Note: the PDK is modified. The flow below ran on IHP SG13G2 with a modified .lib file, in which the cells' delays, pin capacitances and power were randomly rescaled. The results are therefore not those of the original IHP SG13G2. The other PDK files (.lef, .gds, wire RC) are unchanged.

<file path="config.mk">
export PLATFORM = ihp-sg13g2
export DESIGN_NAME = posicoes_xy_leitor
export DESIGN_NICKNAME = d
export VERILOG_FILES = /design/src/rtl/posicoes_pkg.sv /design/src/rtl/posicoes_xy_leitor_contador.sv /design/src/rtl/posicoes_xy_leitor.sv
export SDC_FILE = /design/constraint.sdc
export NUM_CORES = 1
export LEC_CHECK = 0
export BUFFER_PORTS_ARGS = -buffer_cell sg13g2_buf_4
export CAP_MARGIN = 25
export CORE_MARGIN = 30
export CORE_UTILIZATION = 45
export CTS_CLUSTER_SIZE = 6
export DETAILED_ROUTE_END_ITERATION = 8
export LIB_FILES = /design/modified/sg13g2_stdcell_typ_1p20V_25C.lib
export PLACE_DENSITY = 0.75
export REMOVE_ABC_BUFFERS = 1
export SLEW_MARGIN = 20
export SYNTH_ARGS = -nofsm -noshare
export SYNTH_HDL_FRONTEND = slang
export SYNTH_SLANG_ARGS = --single-unit
</file>
<file path="constraint.sdc">
create_clock -name clk -period 2.3 [get_ports clk]
set_input_delay 0.46 -clock clk [delete_from_list [all_inputs] [get_ports clk]]
set_output_delay 0.46 -clock clk [all_outputs]
set_load 0.005 [all_outputs]
</file>
<file path="src/rtl/posicoes_pkg.sv">
// Shared types and constants for the XY position reader.
// Holds the FSM state type, the border mask and the payload field geometry.
package posicoes_pkg;

    localparam int unsigned Y_W       = 10;
    localparam int unsigned CAMPO_LSB = 2;
    localparam int unsigned CAMPO_W   = 6;
    localparam int unsigned CONT_W    = 4;

    localparam logic [Y_W-1:0] BORDA_MASK = 10'b11_0000_0011;

    typedef enum logic [1:0] {
        OCIOSO   = 2'd0,
        CONFIRMA = 2'd1,
        ENTREGA  = 2'd2
    } estado_leitor_t;

endpackage

</file>
<file path="src/rtl/posicoes_xy_leitor_contador.sv">
// contador_confirmacao: debounce counter for the position payload.
// Ports:
//   clk, rst_n        clock, async active-low reset
//   amostra           a clean strobed sample is being accepted this edge
//   carrega           reader is idle: the sample starts a fresh run
//   zera              force the run length to zero (border error, repeat, transfer)
//   payload           6-bit payload of the current sample
//   candidato_prox_c  candidate value after this edge (combinational)
//   confirmado_c      this edge completes CICLOS_CONFIRMA matching samples (combinational)
module contador_confirmacao
    import posicoes_pkg::*;
#(
    parameter int unsigned CICLOS_CONFIRMA = 4
) (
    input  logic               clk,
    input  logic               rst_n,
    input  logic               amostra,
    input  logic               carrega,
    input  logic               zera,
    input  logic [CAMPO_W-1:0] payload,
    output logic [CAMPO_W-1:0] candidato_prox_c,
    output logic               confirmado_c
);

    localparam logic [CONT_W-1:0] LIMITE = CONT_W'(CICLOS_CONFIRMA);

    logic [CAMPO_W-1:0] candidato_q, candidato_d;
    logic [CONT_W-1:0]  cont_q, cont_d, cont_prox;

    // Next run length for an accepted sample; confirmation ignores zera so the
    // top can decide delivery vs. repeat-discard without a combinational loop.
    always_comb begin
        cont_prox = CONT_W'(1);
        if (!carrega && (payload == candidato_q)) begin
            cont_prox = (cont_q >= LIMITE) ? LIMITE : CONT_W'(cont_q + CONT_W'(1));
        end
        candidato_d = amostra ? payload : candidato_q;
        cont_d      = cont_q;
        if (amostra) begin
            cont_d = cont_prox;
        end
        if (zera) begin
            cont_d = '0;
        end
        confirmado_c = amostra && (cont_prox == LIMITE);
    end

    assign candidato_prox_c = candidato_d;

    always_ff @(posedge clk or negedge rst_n) begin
        if (!rst_n) begin
            candidato_q <= '0;
            cont_q      <= '0;
        end else begin
            candidato_q <= candidato_d;
            cont_q      <= cont_d;
        end
    end

endmodule

</file>
<file path="src/rtl/posicoes_xy_leitor.sv">
// posicoes_xy_leitor: receives the 10-bit XY position vector, checks the
// border bits, debounces the payload and delivers each new stable value
// over a valid/ready handshake.
// Ports:
//   clk, rst_n   clock, async active-low reset
//   y_in         position vector, payload on [7:2], border on [9:8] and [1:0]
//   amostra_en   sample strobe
//   dado         delivered payload (A = dado[0] .. F = dado[5])
//   valido       dado holds an undelivered value
//   pronto       consumer accepts dado
//   erro_borda   one-cycle pulse after a strobed sample with a border bit set
module posicoes_xy_leitor
    import posicoes_pkg::*;
#(
    parameter int unsigned CICLOS_CONFIRMA = 4
) (
    input  logic               clk,
    input  logic               rst_n,
    input  logic [Y_W-1:0]     y_in,
    input  logic               amostra_en,
    output logic [CAMPO_W-1:0] dado,
    output logic               valido,
    input  logic               pronto,
    output logic               erro_borda
);

    estado_leitor_t     estado_q, estado_d;
    logic [CAMPO_W-1:0] dado_q, dado_d;
    logic [CAMPO_W-1:0] ultimo_q, ultimo_d;
    logic               valido_q, valido_d;
    logic               erro_borda_q, erro_borda_d;
    logic               primeiro_q, primeiro_d;

    logic               borda_c, aceita_c, carrega_c, zera_c, confirmado_c;
    logic [CAMPO_W-1:0] candidato_prox_c;

    // Strobes are only looked at while not holding a value for the consumer.
    assign borda_c   = (y_in & BORDA_MASK) != '0;
    assign aceita_c  = amostra_en && !borda_c && (estado_q != ENTREGA);
    assign carrega_c = (estado_q == OCIOSO);

    contador_confirmacao #(
        .CICLOS_CONFIRMA (CICLOS_CONFIRMA)
    ) u_contador (
        .clk              (clk),
        .rst_n            (rst_n),
        .amostra          (aceita_c),
        .carrega          (carrega_c),
        .zera             (zera_c),
        .payload          (y_in[CAMPO_LSB +: CAMPO_W]),
        .candidato_prox_c (candidato_prox_c),
        .confirmado_c     (confirmado_c)
    );

    // Next-state and output logic.
    always_comb begin
        estado_d     = estado_q;
        dado_d       = dado_q;
        valido_d     = valido_q;
        ultimo_d     = ultimo_q;
        primeiro_d   = primeiro_q;
        erro_borda_d = 1'b0;
        zera_c       = 1'b0;
        case (estado_q)
            OCIOSO, CONFIRMA: begin
                if (amostra_en) begin
                    if (borda_c) begin
                        erro_borda_d = 1'b1;
                        zera_c       = 1'b1;
                        estado_d     = OCIOSO;
                    end else begin
                        estado_d = CONFIRMA;
                        if (confirmado_c) begin
                            if (primeiro_q || (candidato_prox_c != ultimo_q)) begin
                                dado_d   = candidato_prox_c;
                                valido_d = 1'b1;
                                estado_d = ENTREGA;
                            end else begin
                                // Same value as the last delivery: drop it silently.
                                zera_c   = 1'b1;
                                estado_d = OCIOSO;
                            end
                        end
                    end
                end
            end
            ENTREGA: begin
                if (valido_q && pronto) begin
                    ultimo_d   = dado_q;
                    primeiro_d = 1'b0;
                    valido_d   = 1'b0;
                    zera_c     = 1'b1;
                    estado_d   = OCIOSO;
                end
            end
            default: begin
                estado_d = OCIOSO;
                valido_d = 1'b0;
            end
        endcase
    end

    always_ff @(posedge clk or negedge rst_n) begin
        if (!rst_n) begin
            estado_q     <= OCIOSO;
            dado_q       <= '0;
            valido_q     <= 1'b0;
            erro_borda_q <= 1'b0;
            ultimo_q     <= '0;
            primeiro_q   <= 1'b1;
        end else begin
            estado_q     <= estado_d;
            dado_q       <= dado_d;
            valido_q     <= valido_d;
            erro_borda_q <= erro_borda_d;
            ultimo_q     <= ultimo_d;
            primeiro_q   <= primeiro_d;
        end
    end

    assign dado       = dado_q;
    assign valido     = valido_q;
    assign erro_borda = erro_borda_q;

endmodule

</file>
<file path="ihp-sg13g2_excerpts/config.mk">
# From ihp-sg13g2/config.mk (excerpt)
# A value set with ?= is a default, which the design's own settings replace.
export DONT_USE_CELLS += \
sg13g2_lgcp_1 \
sg13g2_sighold \
sg13g2_slgcp_1 \
sg13g2_dfrbp_2
export CORE_MARGIN ?= 17.5
export PLACE_DENSITY ?= 0.65
export MIN_ROUTING_LAYER    ?= Metal2
export MAX_ROUTING_LAYER    ?= Metal5
</file>
<file path="ihp-sg13g2_excerpts/tech.lef">
# From ihp-sg13g2/lef/sg13g2_tech.lef (excerpt)
LAYER Metal2
  TYPE ROUTING ;
  DIRECTION VERTICAL ;
  PITCH 0.48 ;
  WIDTH 0.20 ;
END Metal2
LAYER Metal3
  TYPE ROUTING ;
  DIRECTION HORIZONTAL ;
  PITCH 0.42 ;
  WIDTH 0.20 ;
END Metal3
LAYER Metal4
  TYPE ROUTING ;
  DIRECTION VERTICAL ;
  PITCH 0.48 ;
  WIDTH 0.20 ;
END Metal4
LAYER Metal5
  TYPE ROUTING ;
  DIRECTION HORIZONTAL ;
  PITCH 0.42 ;
  WIDTH 0.20 ;
END Metal5
# From ihp-sg13g2/lef/sg13g2_stdcell.lef (excerpt)
SITE CoreSite
  CLASS CORE ;
  SIZE 0.48 BY 3.78 ;
END CoreSite
</file>
<file path="ihp-sg13g2_excerpts/setRC.tcl">
# From ihp-sg13g2/setRC.tcl (excerpt)
# kohm/um and pF/um, for estimates until the routed wires are extracted.
set_layer_rc -layer Metal2 -resistance 2.53519E-03 -capacitance 1.69121E-04
set_layer_rc -layer Metal3 -resistance 1.54329E-03 -capacitance 1.82832E-04
set_layer_rc -layer Metal4 -resistance 6.31424E-04 -capacitance 1.66454E-04
set_layer_rc -layer Metal5 -resistance 6.84051E-04 -capacitance 8.57431E-05
set_wire_rc -signal -resistance 2.07259E-03 -capacitance 1.73072E-04
set_wire_rc -clock -resistance 2.48603E-03 -capacitance 1.44812E-04
</file>
<file path="ihp-sg13g2_excerpts/modified/cells.lib">
/* modified .lib: these are not the original PDK's values */
/* An excerpt, not the whole library; the values are the modified ones that the flow read. It holds,
   for a selection of cell families, the type with the most total area after synthesis of the first
   run. It also covers part of the worst setup path after synthesis of the first run. Some of that
   path's arcs have their delay table, with only the index points near the path's slews and loads.
   Of an arc's conditions, only those that set its delay on the path are kept. Further tables are
   examples, with their first few index points only. Everything else is left out. */
/* /design/modified/sg13g2_stdcell_typ_1p20V_25C.lib (modified) */
library (sg13g2_stdcell_typ_1p20V_25C) {
  delay_model : table_lookup;
  capacitive_load_unit (1,pf);
  leakage_power_unit : "1pW";
  time_unit : "1ns";
  voltage_unit : "1V";
  nom_voltage : 1.2;
  power_lut_template (POWER_7x7ds1) {
    variable_1 : input_transition_time;
    variable_2 : total_output_net_capacitance;
  }
  lu_table_template (TIMING_DELAY_7x7ds1) {
    variable_1 : input_net_transition;
    variable_2 : total_output_net_capacitance;
  }
  power_lut_template (passive_POWER_7x1ds1) {
    variable_1 : input_transition_time;
  }
  cell (sg13g2_a21oi_1) {
    area : 9.072;
    cell_leakage_power : 216.362;
    pin (Y) {
      direction : "output";
      function : "!((A1*A2)+B1)";
      timing () {
        related_pin : "A1";
        timing_sense : negative_unate;
        timing_type : combinational;
        cell_rise (TIMING_DELAY_7x7ds1) {
          index_1 ("0.0186, 0.0966, 0.174");
          index_2 ("0.001, 0.0234, 0.039");
          values ( \
            "0.0520703, 0.19836, 0.298297", \
            "0.0806391, 0.23439, 0.334797", \
            "0.0962776, 0.264682, 0.366367" \
          );
        }
      }
    }
    pin (A1) {
      direction : "input";
      capacitance : 0.00271253;
    }
    pin (A2) {
      direction : "input";
      capacitance : 0.00274454;
    }
    pin (B1) {
      direction : "input";
      capacitance : 0.00259046;
    }
  }
  cell (sg13g2_and3_1) {
    area : 12.7008;
    cell_leakage_power : 231.726;
    pin (X) {
      direction : "output";
      function : "(A*B*C)";
    }
    pin (A) {
      direction : "input";
      capacitance : 0.00263715;
    }
    pin (B) {
      direction : "input";
      capacitance : 0.00261499;
    }
    pin (C) {
      direction : "input";
      capacitance : 0.00262338;
    }
  }
  cell (sg13g2_and4_1) {
    area : 14.5152;
    pin (X) {
      direction : "output";
      function : "(A*B*C*D)";
      timing () {
        related_pin : "C";
        timing_sense : positive_unate;
        timing_type : combinational;
        cell_rise (TIMING_DELAY_7x7ds1) {
          index_1 ("0.174, 0.3294");
          index_2 ("0.001, 0.0234");
          values ( \
            "0.283908, 0.413426", \
            "0.335882, 0.470232" \
          );
        }
      }
    }
    pin (A) {
      direction : "input";
      capacitance : 0.00246456;
    }
    pin (B) {
      direction : "input";
      capacitance : 0.00259562;
    }
    pin (C) {
      direction : "input";
      capacitance : 0.00259084;
    }
    pin (D) {
      direction : "input";
      capacitance : 0.00259912;
    }
  }
  cell (sg13g2_buf_4) {
    area : 14.5152;
    cell_leakage_power : 387.957;
    pin (X) {
      direction : "output";
      function : "A";
      timing () {
        related_pin : "A";
        timing_sense : positive_unate;
        timing_type : combinational;
        cell_rise (TIMING_DELAY_7x7ds1) {
          index_1 ("0.0186, 0.0966");
          index_2 ("0.001, 0.0936");
          values ( \
            "0.107003, 0.221173", \
            "0.169969, 0.285925" \
          );
        }
      }
    }
    pin (A) {
      direction : "input";
      capacitance : 0.00329491;
    }
  }
  cell (sg13g2_dfrbpq_1) {
    area : 48.9888;
    cell_leakage_power : 1056.77;
    pin (Q) {
      direction : "output";
      function : "IQ";
      timing () {
        related_pin : "CLK";
        timing_sense : non_unate;
        timing_type : rising_edge;
        cell_rise (TIMING_DELAY_7x7ds1) {
          index_1 ("0.0186, 0.0966, 0.174");
          index_2 ("0.001, 0.0234");
          values ( \
            "0.239157, 0.338981", \
            "0.296641, 0.397344", \
            "0.335915, 0.436433" \
          );
        }
      }
    }
    pin (CLK) {
      direction : "input";
      capacitance : 0.00207726;
      internal_power () {
        rise_power (passive_POWER_7x1ds1) {
          index_1 ("0.0186, 0.0966, 0.174");
          values ( \
            "0.00994212, 0.00959445, 0.00961821" \
          );
        }
      }
    }
    pin (D) {
      direction : "input";
      capacitance : 0.00106471;
    }
    pin (RESET_B) {
      direction : "input";
      capacitance : 0.00381499;
    }
    ff (IQ,IQN) {
      clear : "RESET_B'";
      clocked_on : "CLK";
      next_state : "D";
    }
  }
  cell (sg13g2_inv_1) {
    area : 5.4432;
    cell_leakage_power : 120.336;
    pin (Y) {
      direction : "output";
      function : "!(A)";
      timing () {
        related_pin : "A";
        timing_sense : negative_unate;
        timing_type : combinational;
        cell_rise (TIMING_DELAY_7x7ds1) {
          index_1 ("0.0186, 0.0966, 0.174");
          index_2 ("0.001, 0.0234, 0.039");
          values ( \
            "0.0189195, 0.0781051, 0.117886", \
            "0.0366467, 0.117189, 0.158555", \
            "0.0455026, 0.148148, 0.194338" \
          );
        }
      }
    }
    pin (A) {
      direction : "input";
      capacitance : 0.00217926;
    }
  }
  cell (sg13g2_mux2_1) {
    area : 18.144;
    cell_leakage_power : 359.655;
    pin (X) {
      direction : "output";
      function : "(!S*A0)+(S*A1)";
      timing () {
        related_pin : "S";
        timing_sense : negative_unate;
        timing_type : combinational;
        when : "(A0 * !A1)";
        cell_fall (TIMING_DELAY_7x7ds1) {
          index_1 ("0.3294, 0.6408");
          index_2 ("0.001, 0.0234");
          values ( \
            "0.31777, 0.411463", \
            "0.381152, 0.474879" \
          );
        }
      }
      internal_power () {
        related_pin : "S";
        rise_power (POWER_7x7ds1) {
          index_1 ("0.0186, 0.0966, 0.174");
          index_2 ("0.001, 0.0234, 0.039");
          values ( \
            "0.00880447, 0.00917365, 0.00920032", \
            "0.00871587, 0.00906633, 0.00912298", \
            "0.0086856, 0.00896739, 0.00902714" \
          );
        }
      }
    }
    pin (A0) {
      direction : "input";
      capacitance : 0.00272494;
    }
    pin (A1) {
      direction : "input";
      capacitance : 0.00282692;
    }
    pin (S) {
      direction : "input";
      capacitance : 0.0049493;
    }
  }
  cell (sg13g2_nand2b_1) {
    area : 9.072;
    cell_leakage_power : 182.638;
    pin (Y) {
      direction : "output";
      function : "!(!A_N*B)";
    }
    pin (A_N) {
      direction : "input";
      capacitance : 0.00186101;
    }
    pin (B) {
      direction : "input";
      capacitance : 0.00251106;
    }
  }
  cell (sg13g2_nand4_1) {
    area : 10.8864;
    pin (Y) {
      direction : "output";
      function : "!(A*B*C*D)";
      timing () {
        related_pin : "B";
        timing_sense : negative_unate;
        timing_type : combinational;
        cell_fall (TIMING_DELAY_7x7ds1) {
          index_1 ("0.0186, 0.0966, 0.174, 0.3294");
          index_2 ("0.001, 0.0234");
          values ( \
            "0.0954391, 0.333925", \
            "0.13012, 0.376842", \
            "0.154818, 0.417537", \
            "0.190505, 0.49155" \
          );
        }
      }
    }
    pin (A) {
      direction : "input";
      capacitance : 0.00238295;
    }
    pin (B) {
      direction : "input";
      capacitance : 0.00249858;
    }
    pin (C) {
      direction : "input";
      capacitance : 0.00251413;
    }
    pin (D) {
      direction : "input";
      capacitance : 0.00248945;
    }
  }
  cell (sg13g2_nor2_1) {
    area : 7.2576;
    cell_leakage_power : 94.5328;
    pin (Y) {
      direction : "output";
      function : "!(A+B)";
    }
    pin (A) {
      direction : "input";
      capacitance : 0.00270621;
    }
    pin (B) {
      direction : "input";
      capacitance : 0.00259796;
    }
  }
  cell (sg13g2_nor3_2) {
    area : 16.3296;
    pin (Y) {
      direction : "output";
      function : "!(A+B+C)";
      timing () {
        related_pin : "C";
        timing_sense : negative_unate;
        timing_type : combinational;
        cell_rise (TIMING_DELAY_7x7ds1) {
          index_1 ("0.0186, 0.0966, 0.174, 0.3294");
          index_2 ("0.001, 0.0468");
          values ( \
            "0.0708358, 0.387895", \
            "0.106377, 0.432744", \
            "0.1282, 0.479575", \
            "0.158184, 0.570396" \
          );
        }
      }
    }
    pin (A) {
      direction : "input";
      capacitance : 0.00512612;
    }
    pin (B) {
      direction : "input";
      capacitance : 0.0051191;
    }
    pin (C) {
      direction : "input";
      capacitance : 0.00495895;
    }
  }
  cell (sg13g2_nor4_2) {
    area : 21.7728;
    pin (Y) {
      direction : "output";
      function : "!(A+B+C+D)";
      timing () {
        related_pin : "A";
        timing_sense : negative_unate;
        timing_type : combinational;
        cell_rise (TIMING_DELAY_7x7ds1) {
          index_1 ("0.0186, 0.0966");
          index_2 ("0.001, 0.0468, 0.078");
          values ( \
            "0.170142, 0.590754, 0.872856", \
            "0.20909, 0.630544, 0.913658" \
          );
        }
      }
    }
    pin (A) {
      direction : "input";
      capacitance : 0.0051254;
    }
    pin (B) {
      direction : "input";
      capacitance : 0.00508827;
    }
    pin (C) {
      direction : "input";
      capacitance : 0.00504813;
    }
    pin (D) {
      direction : "input";
      capacitance : 0.00492523;
    }
  }
  cell (sg13g2_o21ai_1) {
    area : 9.072;
    cell_leakage_power : 145.636;
    pin (Y) {
      direction : "output";
      function : "!((A1+A2)*B1)";
      timing () {
        related_pin : "A1";
        timing_sense : negative_unate;
        timing_type : combinational;
        cell_rise (TIMING_DELAY_7x7ds1) {
          index_1 ("0.0186, 0.0966, 0.174");
          index_2 ("0.001, 0.0234");
          values ( \
            "0.0922413, 0.308605", \
            "0.131581, 0.353324", \
            "0.15716, 0.391596" \
          );
        }
      }
    }
    pin (A1) {
      direction : "input";
      capacitance : 0.00269724;
    }
    pin (A2) {
      direction : "input";
      capacitance : 0.00267248;
    }
    pin (B1) {
      direction : "input";
      capacitance : 0.0025677;
    }
  }
  cell (sg13g2_or4_1) {
    area : 14.5152;
    cell_leakage_power : 215.95;
    pin (X) {
      direction : "output";
      function : "(A+B+C+D)";
      timing () {
        related_pin : "A";
        timing_sense : positive_unate;
        timing_type : combinational;
        cell_rise (TIMING_DELAY_7x7ds1) {
          index_1 ("0.0186, 0.0966, 0.174");
          index_2 ("0.001, 0.0234");
          values ( \
            "0.0614705, 0.124844", \
            "0.100673, 0.163907", \
            "0.127763, 0.192121" \
          );
        }
      }
    }
    pin (A) {
      direction : "input";
      capacitance : 0.00212204;
    }
    pin (B) {
      direction : "input";
      capacitance : 0.00204766;
    }
    pin (C) {
      direction : "input";
      capacitance : 0.0020208;
    }
    pin (D) {
      direction : "input";
      capacitance : 0.00195348;
    }
  }
  cell (sg13g2_xnor2_1) {
    area : 14.5152;
    cell_leakage_power : 457.702;
    pin (Y) {
      direction : "output";
      function : "!(A^B)";
      timing () {
        related_pin : "A";
        timing_sense : non_unate;
        timing_type : combinational;
        cell_rise (TIMING_DELAY_7x7ds1) {
          index_1 ("0.0186, 0.0966");
          index_2 ("0.001, 0.0234, 0.039");
          values ( \
            "0.0805062, 0.275894, 0.408994", \
            "0.121268, 0.323503, 0.457141" \
          );
        }
      }
      internal_power () {
        related_pin : "B";
        rise_power (POWER_7x7ds1) {
          index_1 ("0.0186, 0.0966");
          index_2 ("0.001, 0.0234, 0.039");
          values ( \
            "0.00779557, 0.00776317, 0.00758631", \
            "0.00746512, 0.00761962, 0.00758207" \
          );
        }
      }
    }
    pin (A) {
      direction : "input";
      capacitance : 0.00483474;
    }
    pin (B) {
      direction : "input";
      capacitance : 0.00437595;
    }
  }
}
</file>
(results with the modified .lib)
## After elaboration in Yosys (flattened, before gate mapping)

Cells that the tools add are included.

- Flip-flop bits (word level): 27
- Output and inout bits: 8
- Bits of input ports: 14

- Add/subtract/negate cells: 1
- Bitwise operators: 1
- Mux-type cells: 26
- Equal/unequal tests: 11
- Reductions and logical operators: 16
- Order comparisons: 1

Operators by type and width:

| cell | number |
|---|---|
| $mux W4 | 4 |
| $mux W1 | 13 |
| $ne A2 B2 Y1 const B | 6 |
| $mux W2 | 5 |
| $reduce_and A5 Y1 | 2 |
| $reduce_bool A10 Y1 | 1 |
| $eq A6 B6 Y1 | 1 |
| $mux W6 | 1 |
| $ne A6 B6 Y1 | 1 |
| $logic_and A1 B1 Y1 | 5 |
| $add A4 B1 Y4 const B | 1 |
| $eq A4 B3 Y1 const B | 1 |
| $ge A4 B3 Y1 const B | 1 |
| $pmux W1 S2 | 2 |
| $pmux W2 S2 | 1 |
| $reduce_and A2 Y1 | 2 |
| $eq A2 B1 Y1 const B | 1 |
| $eq A2 B2 Y1 const B | 1 |
| $logic_not A1 Y1 | 2 |
| $logic_not A2 Y1 | 1 |
| $reduce_bool A2 Y1 | 1 |
| $reduce_or A2 Y1 | 1 |
| $logic_or A1 B1 Y1 | 1 |
| $not A1 Y1 | 1 |

## Logic depth before layout (Yosys ltp)

Gate-level depths: netlist of the first run.

- Word-level depth: 13
- Depth in mapped cells: 6
- Gate-level depth less buffers: 5

## Hierarchy

From an unflattened synthesis of the first run, not the netlist that was laid out.

- Cells, all modules: 100
- Area, all modules: 2,228.1 um^2

Modules (own cells, without submodules):

| module | area each (um^2) | times used | cells each | seq. area each (um^2) |
|---|---|---|---|---|
| posicoes_xy_leitor | 1,389.8 | 1 | 60 | 832.8 |
| contador_confirmacao | 838.3 | 1 | 40 | 440.9 |

## Worst setup path after synthesis of the first run

No wires, ideal clock.

- Kind: input to register
- From: in y_in[0]
- To: reg dado_q[0], in the netlist dado[0]
- Data arrival time: 1.934 ns
- Stages: 5
- Slack: 0.173 ns
- Data required time: 2.107 ns
- Cell sequence: nor4_2 and4_1 nand4_1 nor3_2 mux2_1

- Longest elaborated chain between the ends: 8
- Elaborated cells on any way between the ends: 10
- Those cells by class: 1 x eq/ne; 1 x mux; 1 x bitwise; 7 x reduce/logical

Ends and longest elaborated chain:

| what | RTL line | text |
|---|---|---|
| start: declaration | posicoes_xy_leitor.sv:19 | `input logic [Y_W-1:0] y_in,` |
| $reduce_bool A10 Y1 * | posicoes_xy_leitor.sv:38 | `assign borda_c = (y_in & BORDA_MASK) != '0;` |
| $logic_not A1 Y1 | posicoes_xy_leitor.sv:39 | `assign aceita_c = amostra_en && !borda_c && (estado_q != ENTREGA);` |
| $logic_and A1 B1 Y1 (2 in a row) | posicoes_xy_leitor.sv:39 |  |
| $mux W6 | posicoes_xy_leitor_contador.sv:37 | `candidato_d = amostra ? payload : candidato_q;` |
| $ne A6 B6 Y1 | posicoes_xy_leitor.sv:74 | `if (primeiro_q \|\| (candidato_prox_c != ultimo_q)) begin` |
| $logic_or A1 B1 Y1 | posicoes_xy_leitor.sv:74 |  |
| $reduce_and A5 Y1 (no source line) | -- |  |
| end signal: assignment | posicoes_xy_leitor.sv:113 | `dado_q <= dado_d;` |
| end: declaration | posicoes_xy_leitor.sv:28 | `logic [CAMPO_W-1:0] dado_q, dado_d;` |

Every way passes the cells marked *; elsewhere a longest branch is shown, timed or not.
A chain may end at the register's enable or synchronous reset.

## Final worst setup path of the first run

- From: in y_in[0]
- To: reg dado_q[1], in the netlist dado[1]

- Longest elaborated chain between the ends: 8
- Elaborated cells on any way between the ends: 10
- Those cells by class: 1 x eq/ne; 1 x mux; 1 x bitwise; 7 x reduce/logical

Ends and longest elaborated chain:

| what | RTL line | text |
|---|---|---|
| $reduce_bool A10 Y1 * | posicoes_xy_leitor.sv:38 |  |
| $logic_not A1 Y1 * | posicoes_xy_leitor.sv:39 |  |
| $logic_and A1 B1 Y1 * (2 in a row) | posicoes_xy_leitor.sv:39 |  |
| $mux W6 * | posicoes_xy_leitor_contador.sv:37 |  |
| named net candidato_prox_c[1] | posicoes_xy_leitor.sv:35 | `logic [CAMPO_W-1:0] candidato_prox_c;` |
| $ne A6 B6 Y1 | posicoes_xy_leitor.sv:74 |  |
| $logic_or A1 B1 Y1 | posicoes_xy_leitor.sv:74 |  |
| $reduce_and A5 Y1 (no source line) | -- |  |

Mark *: on every way through the listed nets, which the timed path passes. The rest lies on a longest branch.

## Cells and area after synthesis of the first run, for the excerpt's cell types

Cells by type:

| cell | number | area of all instances (um^2) |
|---|---|---|
| dfrbpq_1 | 26 | 1,273.7 |
| mux2_1 | 18 | 326.6 |
| xnor2_1 | 12 | 174.2 |
| nor2_1 | 8 | 58.1 |
| nand2b_1 | 5 | 45.4 |
| nand4_1 | 4 | 43.5 |
| nor4_2 | 2 | 43.5 |
| or4_1 | 3 | 43.5 |
| a21oi_1 | 4 | 36.3 |
| nor3_2 | 2 | 32.7 |
| and3_1 | 2 | 25.4 |
| o21ai_1 | 2 | 18.1 |
| and4_1 | 1 | 14.5 |
| buf_4 | 1 | 14.5 |
| inv_1 | 2 | 10.9 |
| types not in the excerpt (8) | 27 | 283.0 |
| total | 119 | 2,443.9 |

## Worst setup path after synthesis of the first run, arc by arc

No wires, ideal clock.

- Kind: input to register
- Arrival at the input port: 0.4600 ns

Arc by arc:

| cell | timing arc | edge in and out | input slew (ns) | load (pF) | cell delay (ns) | output arrival (ns) |
|---|---|---|---|---|---|---|
| nor4_2 | A->Y | fall->rise | 0.0000 | 0.0133 | 0.2734 | 0.7334 |
| and4_1 | C->X | rise->rise | 0.2615 | 0.0102 | 0.3675 | 1.1010 |
| nand4_1 | B->Y | rise->fall | 0.1062 | 0.0048 | 0.1754 | 1.2764 |
| nor3_2 | C->Y | fall->rise | 0.1431 | 0.0300 | 0.3354 | 1.6118 |
| mux2_1 | S->X | rise->fall | 0.3506 | 0.0011 | 0.3224 | 1.9342 |

- Data arrival time: 1.9342 ns
- Data required time: 2.1069 ns
- Slack: 0.1727 ns

(results with the modified .lib)
==> results of run 1 <==
## final timing paths
check                             from           to  slack, ns  cells after the start
max                            y_in[0]      dado[1]       0.33                      7
min                        estado_q[1]  estado_q[0]       0.43                      1
max reg2reg                estado_q[0]      dado[1]       0.38                      6
min reg2reg                estado_q[1]  estado_q[0]       0.43                      1
max in group asynchronous        rst_n      dado[2]       1.22                      3
min in group asynchronous        rst_n  ultimo_q[4]       0.47                      1
## stage by stage
step / std cells / area (um^2) / hold WS (ns) / setup WS (ns)
finish: 159 / 2928 / 0.4264 / 0.3263
global route: 159 / 2928 / 0.4481 / 0.2472
CTS: 159 / 2928 / 0.4196 / 0.3630
detailed placement: 152 / 2845 / 0.3903 / 0.05867
global placement: 152 / 2845 / 0.3956 / 0.1221
floorplan: 118 / 2429 / 0.3658 / 0.04042
## per-layer routing
layer / vias to the layer above / track usage / part of all wire
Metal4: 0 / 0 / 0.019
Metal5: - / 0 / 0
Metal1: 531 / - / -
Metal2: 468 / 0.08477 / 0.53
Metal3: 23 / 0.05913 / 0.45
## critical path, delay by kind of cell
family | cells | cell delay, ns
simple gates | 2 | 0.58
mux | 2 | 0.41
buf+inv | 3 | 0.64
## cell type report
type                       count  area, um^2  share of cell area
inverter                       2       10.89            0.003717
multi-input combinational     90        1145              0.3910
clock inverter                 2       10.89            0.003717
timing repair buffer          34       415.5              0.1419
clock buffer                   5       72.58             0.02478
sequential                    26        1274              0.4349
## synth_stat cells
master    instances  area [um^2]
dfrbpq_1         26         1274
mux2_1           18        326.6
xnor2_1          12        174.2
nor2_1            8        58.06
xor2_1            7        101.6
nand2_1           5        36.29
nand2b_1          5        45.36
nand3_1           5        45.36
a21oi_1           4        36.29
nand4_1           4        43.55
nor4_1            3        32.66
or4_1             3        43.55
a22oi_1           2        21.70
and3_1            2        25.40
inv_1             2        10.89
nor3_1            2        18.14
nor3_2            2        32.66
nor4_2            2        43.55
o21ai_1           2        18.14
or2_1             2        18.14
and2_1            1        9.072
and4_1            1        14.52
buf_4             1        14.52
## cells by family after synthesis
kind of cell              share of synthesized area
and+or+nand+nor                              0.1908
muxes                                        0.1336
buffers and inverters                       0.01039
xor gates and xnor gates                     0.1128
AOI/OAI and AO/OA                           0.03115
DFF                                          0.5212
## state kept, by name (all words and copies together) (netlist names)
register	flops
dado	6
u_contador.candidato_q	6
ultimo_q	6
u_contador.cont_q	3
estado_q	2
erro_borda	1
valido	1
primeiro_q	1
## where the power goes
part           internal [W]  switching [W]
logic             0.0000262      0.0000293
clock network     0.0000509      0.0000792
registers          0.000560     0.00000719
## cells in the final DEF, fill, tap and decap left out, types with 5 or more instances in the layout
cell,n
buf_1,12
buf_4,26
dfrbpq_1,26
mux2_1,18
nand2_1,5
nand2b_1,5
nand3_1,5
nor2_1,8
xnor2_1,12
xor2_1,7
==> results.cfg, run 1 <==
[finish]
diodes = 0
area_delta_synth_final_pct = 19.82
nFillCells = 276
finalNetCount = 173
final_util = 0.5552
drive_gt1_frac = 0.1950

[yosys]
synthesis.area_mm2 = 0.002444
synth-seq-cells = 26
synth-seq-area-share = 0.5212
ys_warn_count = 1
avgSynthCellArea_um2 = 20.54
synthCells = 119
synth.distinct_cells = 23

[power]
ir_worst_vdd_mv = 1.356
total_power_w = 0.0007527
p_leak_nw = 313.6
power.density_mw_per_mm2 = 257.0

[floorplanning]
num_io_pins = 22
fp.coreArea_mm2 = 0.005274
die_w_um = 133.7
die_area_mm2 = 0.01787
rows = 19
die_y_um = 133.7
start_util = 0.4634
n_tap_cell = 0

[clock_tree]
clock_tree.root_cell = buf_4
cts.htree.levels = 2
clock-sinks = 26
ctsHoldBuffers = 0
clockBufferDepth = 2
postCtsSetupBuffers = 0
cts_made_buffers = 5
clk_latency_ns = 0.30
postCtsResizedCells = 0
clk_pin_slew_ns = 0.07
cts_tree = built

[detailed_routing]
route.metal3.wl_mm = 1.993
antenna_left = 0
wl_per_cell_um = 27.94
drt-total-wl_mm = 4.442
vias = 1022
drc = 0
dr.pass1.iters = 4
drt_iter0_drc = 38
viasPerCell = 6.428
metal2Wirelength_mm = 2.365
wl_metal4_um = 83

[sta]
finClkSkew_ns = 0.008899
relSlewSlack = 0.8547
finalHoldViolCount = 0
drv_slew = 0
max_freq_ghz = 0.5067
fin_crit_ns = 1.974
finalCritPeriodShare = 0.8581
setup_viol = 0
worstMarginPinSlew_ns = 0.3644
finalSetupTns_ns = 0
rsz0062_at_grt = false
drv_fanout = 0

[placed_design]
io_buffers = 21
hpwl_mm = 3.626
gp_congestion = 0.5224

[worst_setup_path]
end_kind = flip-flop
cp_slowest_cell = buf_1
cp-start-kind = primary input
crit_arrival_ns = 2.09
cpPeakStageDelay_ns = 0.33
critPathRequiredTime_ns = 2.41
worstSetupPathType = primary input to flip-flop
critPathMaxFanout = 8
cp_cell_sequence = buf_4, nor4_2, nand3_1, buf_1, buf_1, mux2_1, mux2_1

[grt]
overflow = 0
antenna_found_initial = 0
grt_pass1_vias = 1059
grt_use_total = 0.03529
grt_max_degree = 9
grt_pass1_wl_mm = 6.984

[flow_run]
drv_cap = 0

[worst_hold_path]
hold_path_class = flip-flop to flip-flop

[run_status]
outcome = completed
No activity file was read; power rests on OpenSTA's default activity.
==> inputs of run 2 (changes only) <==
ABC_CLOCK_PERIOD_IN_PS = 2300   (was unset)
CORE_UTILIZATION = 56   (was 45)
PLACE_DENSITY = 0.89   (was 0.75)
(results with the modified .lib)
==> run 2 against run 1 <==
  * Setup slack improved by 0.033 ns
  * Clock skew rose by 0.0052 ns
  * Largest power group unchanged
  * Critical endpoint is now dado[0]
  * Largest cell class unchanged
  * Sequential share of layout area increased by 0.27 points
==> results.cfg, run 2 (synthesis results as in run 1) <==
[run_status]
outcome = completed

[detailed_routing]
drt-total-wl_mm = 4.255
metal2Wirelength_mm = 2.319
wl_per_cell_um = 26.93
wl_metal4_um = 177
dr.pass1.iters = 4
drc = 0
vias = 1014
viasPerCell = 6.418
route.metal3.wl_mm = 1.758
drt_iter0_drc = 88
antenna_left = 0

[power]
p_sw_frac = 0.1517
ir_worst_vdd_mv = 2.031
internal_power_w = 0.0006098
p_leak_nw = 189.8
combPwrFrac = 0.077
clkPwrFrac = 0.141
p_switching_w = 0.0001091
power_frac_seq = 0.782
power.density_mw_per_mm2 = 247.1

[clock_tree]
ctsHoldBuffers = 0
clock_tree.root_cell = buf_2
cts_made_buffers = 5
clockBufferDepth = 2
postCtsResizedCells = 0
postCtsSetupBuffers = 0
clk_latency_ns = 0.31
cts.htree.levels = 2
clk_pin_slew_ns = 0.10
clock-sinks = 26
cts_tree = built

[floorplanning]
fp.coreArea_mm2 = 0.004226
die_y_um = 126.1
start_util = 0.5784
die_w_um = 126.1
n_tap_cell = 0
num_io_pins = 22
rows = 17
die_area_mm2 = 0.01589

[sta]
drv_slew = 0
finalSetupTns_ns = 0
fin_crit_ns = 1.941
rsz0062_at_grt = false
finalCritPeriodShare = 0.8438
worstMarginPinSlew_ns = 0.3293
finClkSkew_ns = 0.01406
relSlewSlack = 0.8687
hold_ws_ns = 0.4461
drv_fanout = 0
setup_viol = 0
max_freq_ghz = 0.5153
finalHoldViolCount = 0

[worst_setup_path]
cp_cell_sequence = buf_4, nor4_2, nand3_1, buf_1, buf_1, mux2_1, mux2_1
worstSetupPathType = primary input to flip-flop
end_kind = flip-flop
cpLargestDelayFamily = simple AND/OR/NAND/NOR gates
crit_arrival_ns = 2.08
critPathRequiredTime_ns = 2.44
crit_buf_inv = 3
rrSetupSlack_ns = 0.42
cp_slowest_cell = nor4_2
critPathMaxFanout = 8
cp-start-kind = primary input
cpPeakStageDelay_ns = 0.34

[finish]
layout_commonest_cell = dfrbpq_1
fin_area_mm2 = 0.002910
finalNetCount = 172
layout_common_cells = dfrbpq_1 (26), buf_4 (21), mux2_1 (18)
area_delta_synth_final_pct = 19.08
drive_gt1_frac = 0.2025
diodes = 0

[worst_hold_path]
hold_path_class = primary input to asynchronous set/reset pin

[placed_design]
hpwl_mm = 3.535
io_buffers = 21
placed_area_mm2 = 0.002854
gp_congestion = 0.4839

[grt]
grt_pass1_vias = 1042
grt_max_degree = 9
antenna_found_initial = 0
overflow = 0
grt_use_total = 0.03846
grt_pass1_wl_mm = 6.688

[flow_run]
drv_cap = 0
run 2: cell types whose count changed in the layout (fill, tap and decap cells not counted):
cell and change:
buf_2 +5, buf_4 -5, buf_1 -2, buf_8 +1
run 2: metal layers:
metal	vias up	part of all wire	global-route usage
Metal5	-	0	0
Metal4	0	0.042	0
Metal3	31	0.41	0.05943
Metal2	459	0.55	0.09863
Metal1	524	-	-
run 2: worst register-to-register path: cells and delay by family, from the launching register on:
| kind | cells | stage delay (ns) |
|---|---|---|
| buf+inv | 2 | 0.56 |
| flops | 1 | 0.35 |
| mux | 2 | 0.44 |
| simple gates | 2 | 0.37 |
run 2: final cells by class:
type,instances,area [um^2]
clock buffer,5,45.36
fill,186,1315
sequential,26,1274
inverter,2,10.89
timing repair buffer,33,424.6
clock inverter,2,10.89
multi-input combinational,90,1145
run 2: final timing paths:
path	from	end	cells after the start
worst max-delay path	y_in[0]	dado[0]	7
worst min-delay path	rst_n	u_contador.candidato_q[3]	1
worst max register to register	estado_q[0]	dado[0]	6
worst min register to register	estado_q[1]	estado_q[0]	1
max in group asynchronous	rst_n	dado[3]	2
min in group clk	estado_q[1]	estado_q[0]	1
run 2: power groups by stage:
stage	clock network [W]	registers, W	logic (W)
2_1_floorplan	0	0.000576	0.0000292
3_3_place_gp	0	0.000576	0.0000518
3_5_place_dp	0	0.000577	0.0000547
4_1_cts	0.000105	0.000562	0.0000551
5_1_grt	0.000118	0.000562	0.0000606
6_report	0.000101	0.000563	0.0000552
run 2: stage by stage:
stage           power, W  setup WS (ns)  cells  utilization
6_report       0.0007191         0.3592    158       0.6887
5_1_grt        0.0007410         0.2418    158       0.6887
4_1_cts        0.0007219         0.3635    158       0.6887
3_5_place_dp   0.0006321        0.02724    151       0.6754
3_3_place_gp   0.0006281         0.1282    151       0.6754
2_1_floorplan  0.0006048        0.04042    118            -
==> inputs of run 3 (changes only) <==
ABC_AREA = 1   (was unset)
ABC_CLOCK_PERIOD_IN_PS = 1900   (was 2300)
CORE_UTILIZATION = 57   (was 56)
clock period = 1.9 ns   (was 2.3 ns; I/O delays follow)
(results with the modified .lib)
==> run 3 against run 2 <==
  * Die area rose by 3.2%
  * Synthesized area rose by 8.1%
  * Global-route usage rose by 0.93 points
  * Core utilization rose by 10 points
  * Register-to-register slack got worse by 0.40 ns
  * Highest routed layer is now Metal5
  * Via count rose by 48%
  * Wire length rose by 34%
  * Combinational power rose to 4.0 times the previous value
  * Setup slack got worse by 0.34 ns
  * Flip-flop and latch count did not move
  * Non-clock buffer count rose by 33
==> results.cfg, run 3 <==
[yosys]
synthCells = 190
yosys.area_share.simple = 0.3290
synth-seq-area-share = 0.4821
yosys.area.top_type = dfrbpq_1
ys_warn_count = 1
synth_comb_area_leader = simple AND/OR/NAND/NOR gates
synth.most_common_cell = nand2_1
yosysTopAreaCellShare = 0.4821
synth-seq-cells = 26
synth_flop_cell = dfrbpq_1
synth_area_leaders = dfrbpq_1 (48%), nand2_1 (13%), nand3_1 (8.2%)
avgSynthCellArea_um2 = 13.90
muxShareOfSynthArea = 0.01374
synth_compound_area_frac = 0.07142
synth_xor_area_frac = 0.02747
yosys-top-cells-count = nand2_1 (48), inv_1 (33), dfrbpq_1 (26)
synth.distinct_cells = 24
synthesis.area_mm2 = 0.002642

[floorplanning]
die_w_um = 128.1
die_y_um = 128.1
n_tap_cell = 0
fp.coreArea_mm2 = 0.004349
die_area_mm2 = 0.01640
num_io_pins = 22
rows = 17
start_util = 0.6074

[worst_setup_path]
timing.rr.end = dado[1]
rrSetupSlack_ns = 0.02
end_kind = flip-flop
cp_cell_sequence = buf_2, o21ai_1, nor4_2, nand4_1, buf_2, a21oi_2, nand2_2, nand2_1, nand2_1
r2r_start = estado_q[1]
critPathRequiredTime_ns = 2.04
cp_slowest_cell = dfrbpq_2
crit_end = dado[1]
critPathMaxFanout = 8
worstSetupPathType = flip-flop to flip-flop
crit_buf_inv = 2
ff2ff_path_depth = 9
crit_arrival_ns = 2.02
startpoint = estado_q[1]
cpLargestDelayFamily = simple AND/OR/NAND/NOR gates
worst-path-stages = 9
cpPeakStageDelay_ns = 0.34
cp-start-kind = flip-flop

[sta]
finClkSkew_ns = 0.01670
setup_ws_ns = 0.02208
drv_slew = 0
fin_crit_ns = 1.878
worstMarginPinSlew_ns = 0.2671
finalHoldViolCount = 0
relSlewSlack = 0.8935
hold_ws_ns = 0.3800
rsz0062_at_grt = true
finalSetupTns_ns = 0
drv_fanout = 0
setup_viol = 0
finalCritPeriodShare = 0.9884
max_freq_ghz = 0.5325

[detailed_routing]
drt-total-wl_mm = 5.719
drt_iter0_drc = 103
dr.pass1.iters = 4
antenna_left = 0
drc = 0
wl_per_cell_um = 21.91
vias = 1502
viasPerCell = 5.755

[finish]
drive_gt1_frac = 0.2299
layout_commonest_cell = buf_1
nFillCells = 167
area_delta_synth_final_pct = 30.29
diodes = 0
layout_common_cells = buf_1 (38), inv_1 (34), nand2_1 (33)
finalNetCount = 275

[placed_design]
gp_congestion = 0.5052
io_buffers = 21
place_ws_ns = -0.3295
hpwl_mm = 4.509

[grt]
antenna_found_initial = 0
grt_max_degree = 9
grt_use_total = 0.04780
grt_pass1_vias = 1475
overflow = 0
grt_pass1_wl_mm = 8.827

[power]
p_leak_nw = 145.6
ir_worst_vdd_mv = 2.746
power.density_mw_per_mm2 = 314.8
total_power_w = 0.001084

[clock_tree]
clk_latency_ns = 0.32
cts.htree.levels = 2
clockBufferDepth = 2
clock_tree.root_cell = buf_2
cts_made_buffers = 5
clk_pin_slew_ns = 0.09
clock-sinks = 26
cts_tree = built

[worst_hold_path]
hold_path_class = primary input to asynchronous set/reset pin

[run_status]
outcome = completed

[flow_run]
drv_cap = 0
## run 3: worst min path at each step
| stage | start | to | slack, ns | cells after the start |
|---|---|---|---|---|
| finish | rst_n | dado[4] | 0.38 | 1 |
| floorplan | primeiro_q | primeiro_q | 0.38 | 2 |
| detailed placement | primeiro_q | primeiro_q | 0.42 | 2 |
| CTS | pronto | primeiro_q | 0.34 | 3 |
| global route | rst_n | primeiro_q | 0.35 | 1 |
| global placement | primeiro_q | primeiro_q | 0.41 | 2 |
## run 3: final cells by class
| type | instances | area [um^2] | share of cell area |
|---|---|---|---|
| Clock inverter | 2 | 10.89 | 0.003163 |
| Inverter | 33 | 181.4 | 0.05271 |
| Clock buffer | 5 | 45.36 | 0.01318 |
| Timing Repair Buffer | 66 | 687.7 | 0.1998 |
| Sequential cell | 26 | 1277 | 0.3711 |
| Multi-Input combinational cell | 129 | 1239 | 0.3600 |
## run 3: kinds of logic (layout without fill, tap and decap cells)
logic type	count (synthesis)	count (layout)
and+or+nand+nor	103	103
buffers and inverters	35	106
DFF	26	26
AOI/OAI and AO/OA	19	19
xor gates and xnor gates	5	5
muxes	2	2
## run 3: power breakdown
part	switching, W	internal [W]
Clock	0.0000953	0.0000346
Sequential	0.0000217	0.000712
Combinational	0.000132	0.0000885
## run 3: worst reg2reg max path: stages (launching register included)
cell and delay [ns]:
dfrbpq_2 0.34, buf_2 0.14, o21ai_1 0.13, nor4_2 0.26, nand4_1 0.16, buf_2 0.19, a21oi_2 0.11, nand2_2 0.22
nand2_1 0.09, nand2_1 0.07
## run 3: what timing repair did
item / CTS / global route
setup buffers: 5 / 5
setup endpoints to repair: 11 / 15
pin swaps: 3 / 17
hold buffers: 0 / 0
gates resized for setup: 3 / 25
## run 3: through the flow
step	std cells	utilization	cell area [um^2]
global route	261	0.7914	3442
CTS	257	0.7555	3286
floorplan	188	-	2620
global placement	245	0.7326	3186
detailed placement	245	0.7326	3186
finish	261	0.7914	3442
## run 3: routing by layer
layer	GRT usage	up-vias	part of all wire	wire (um)
Metal1	-	769	-	-
Metal2	0.1240	676	0.54	3110
Metal3	0.07165	55	0.41	2318
Metal4	0.001710	2	0.050	284
Metal5	0	-	0.00087	5
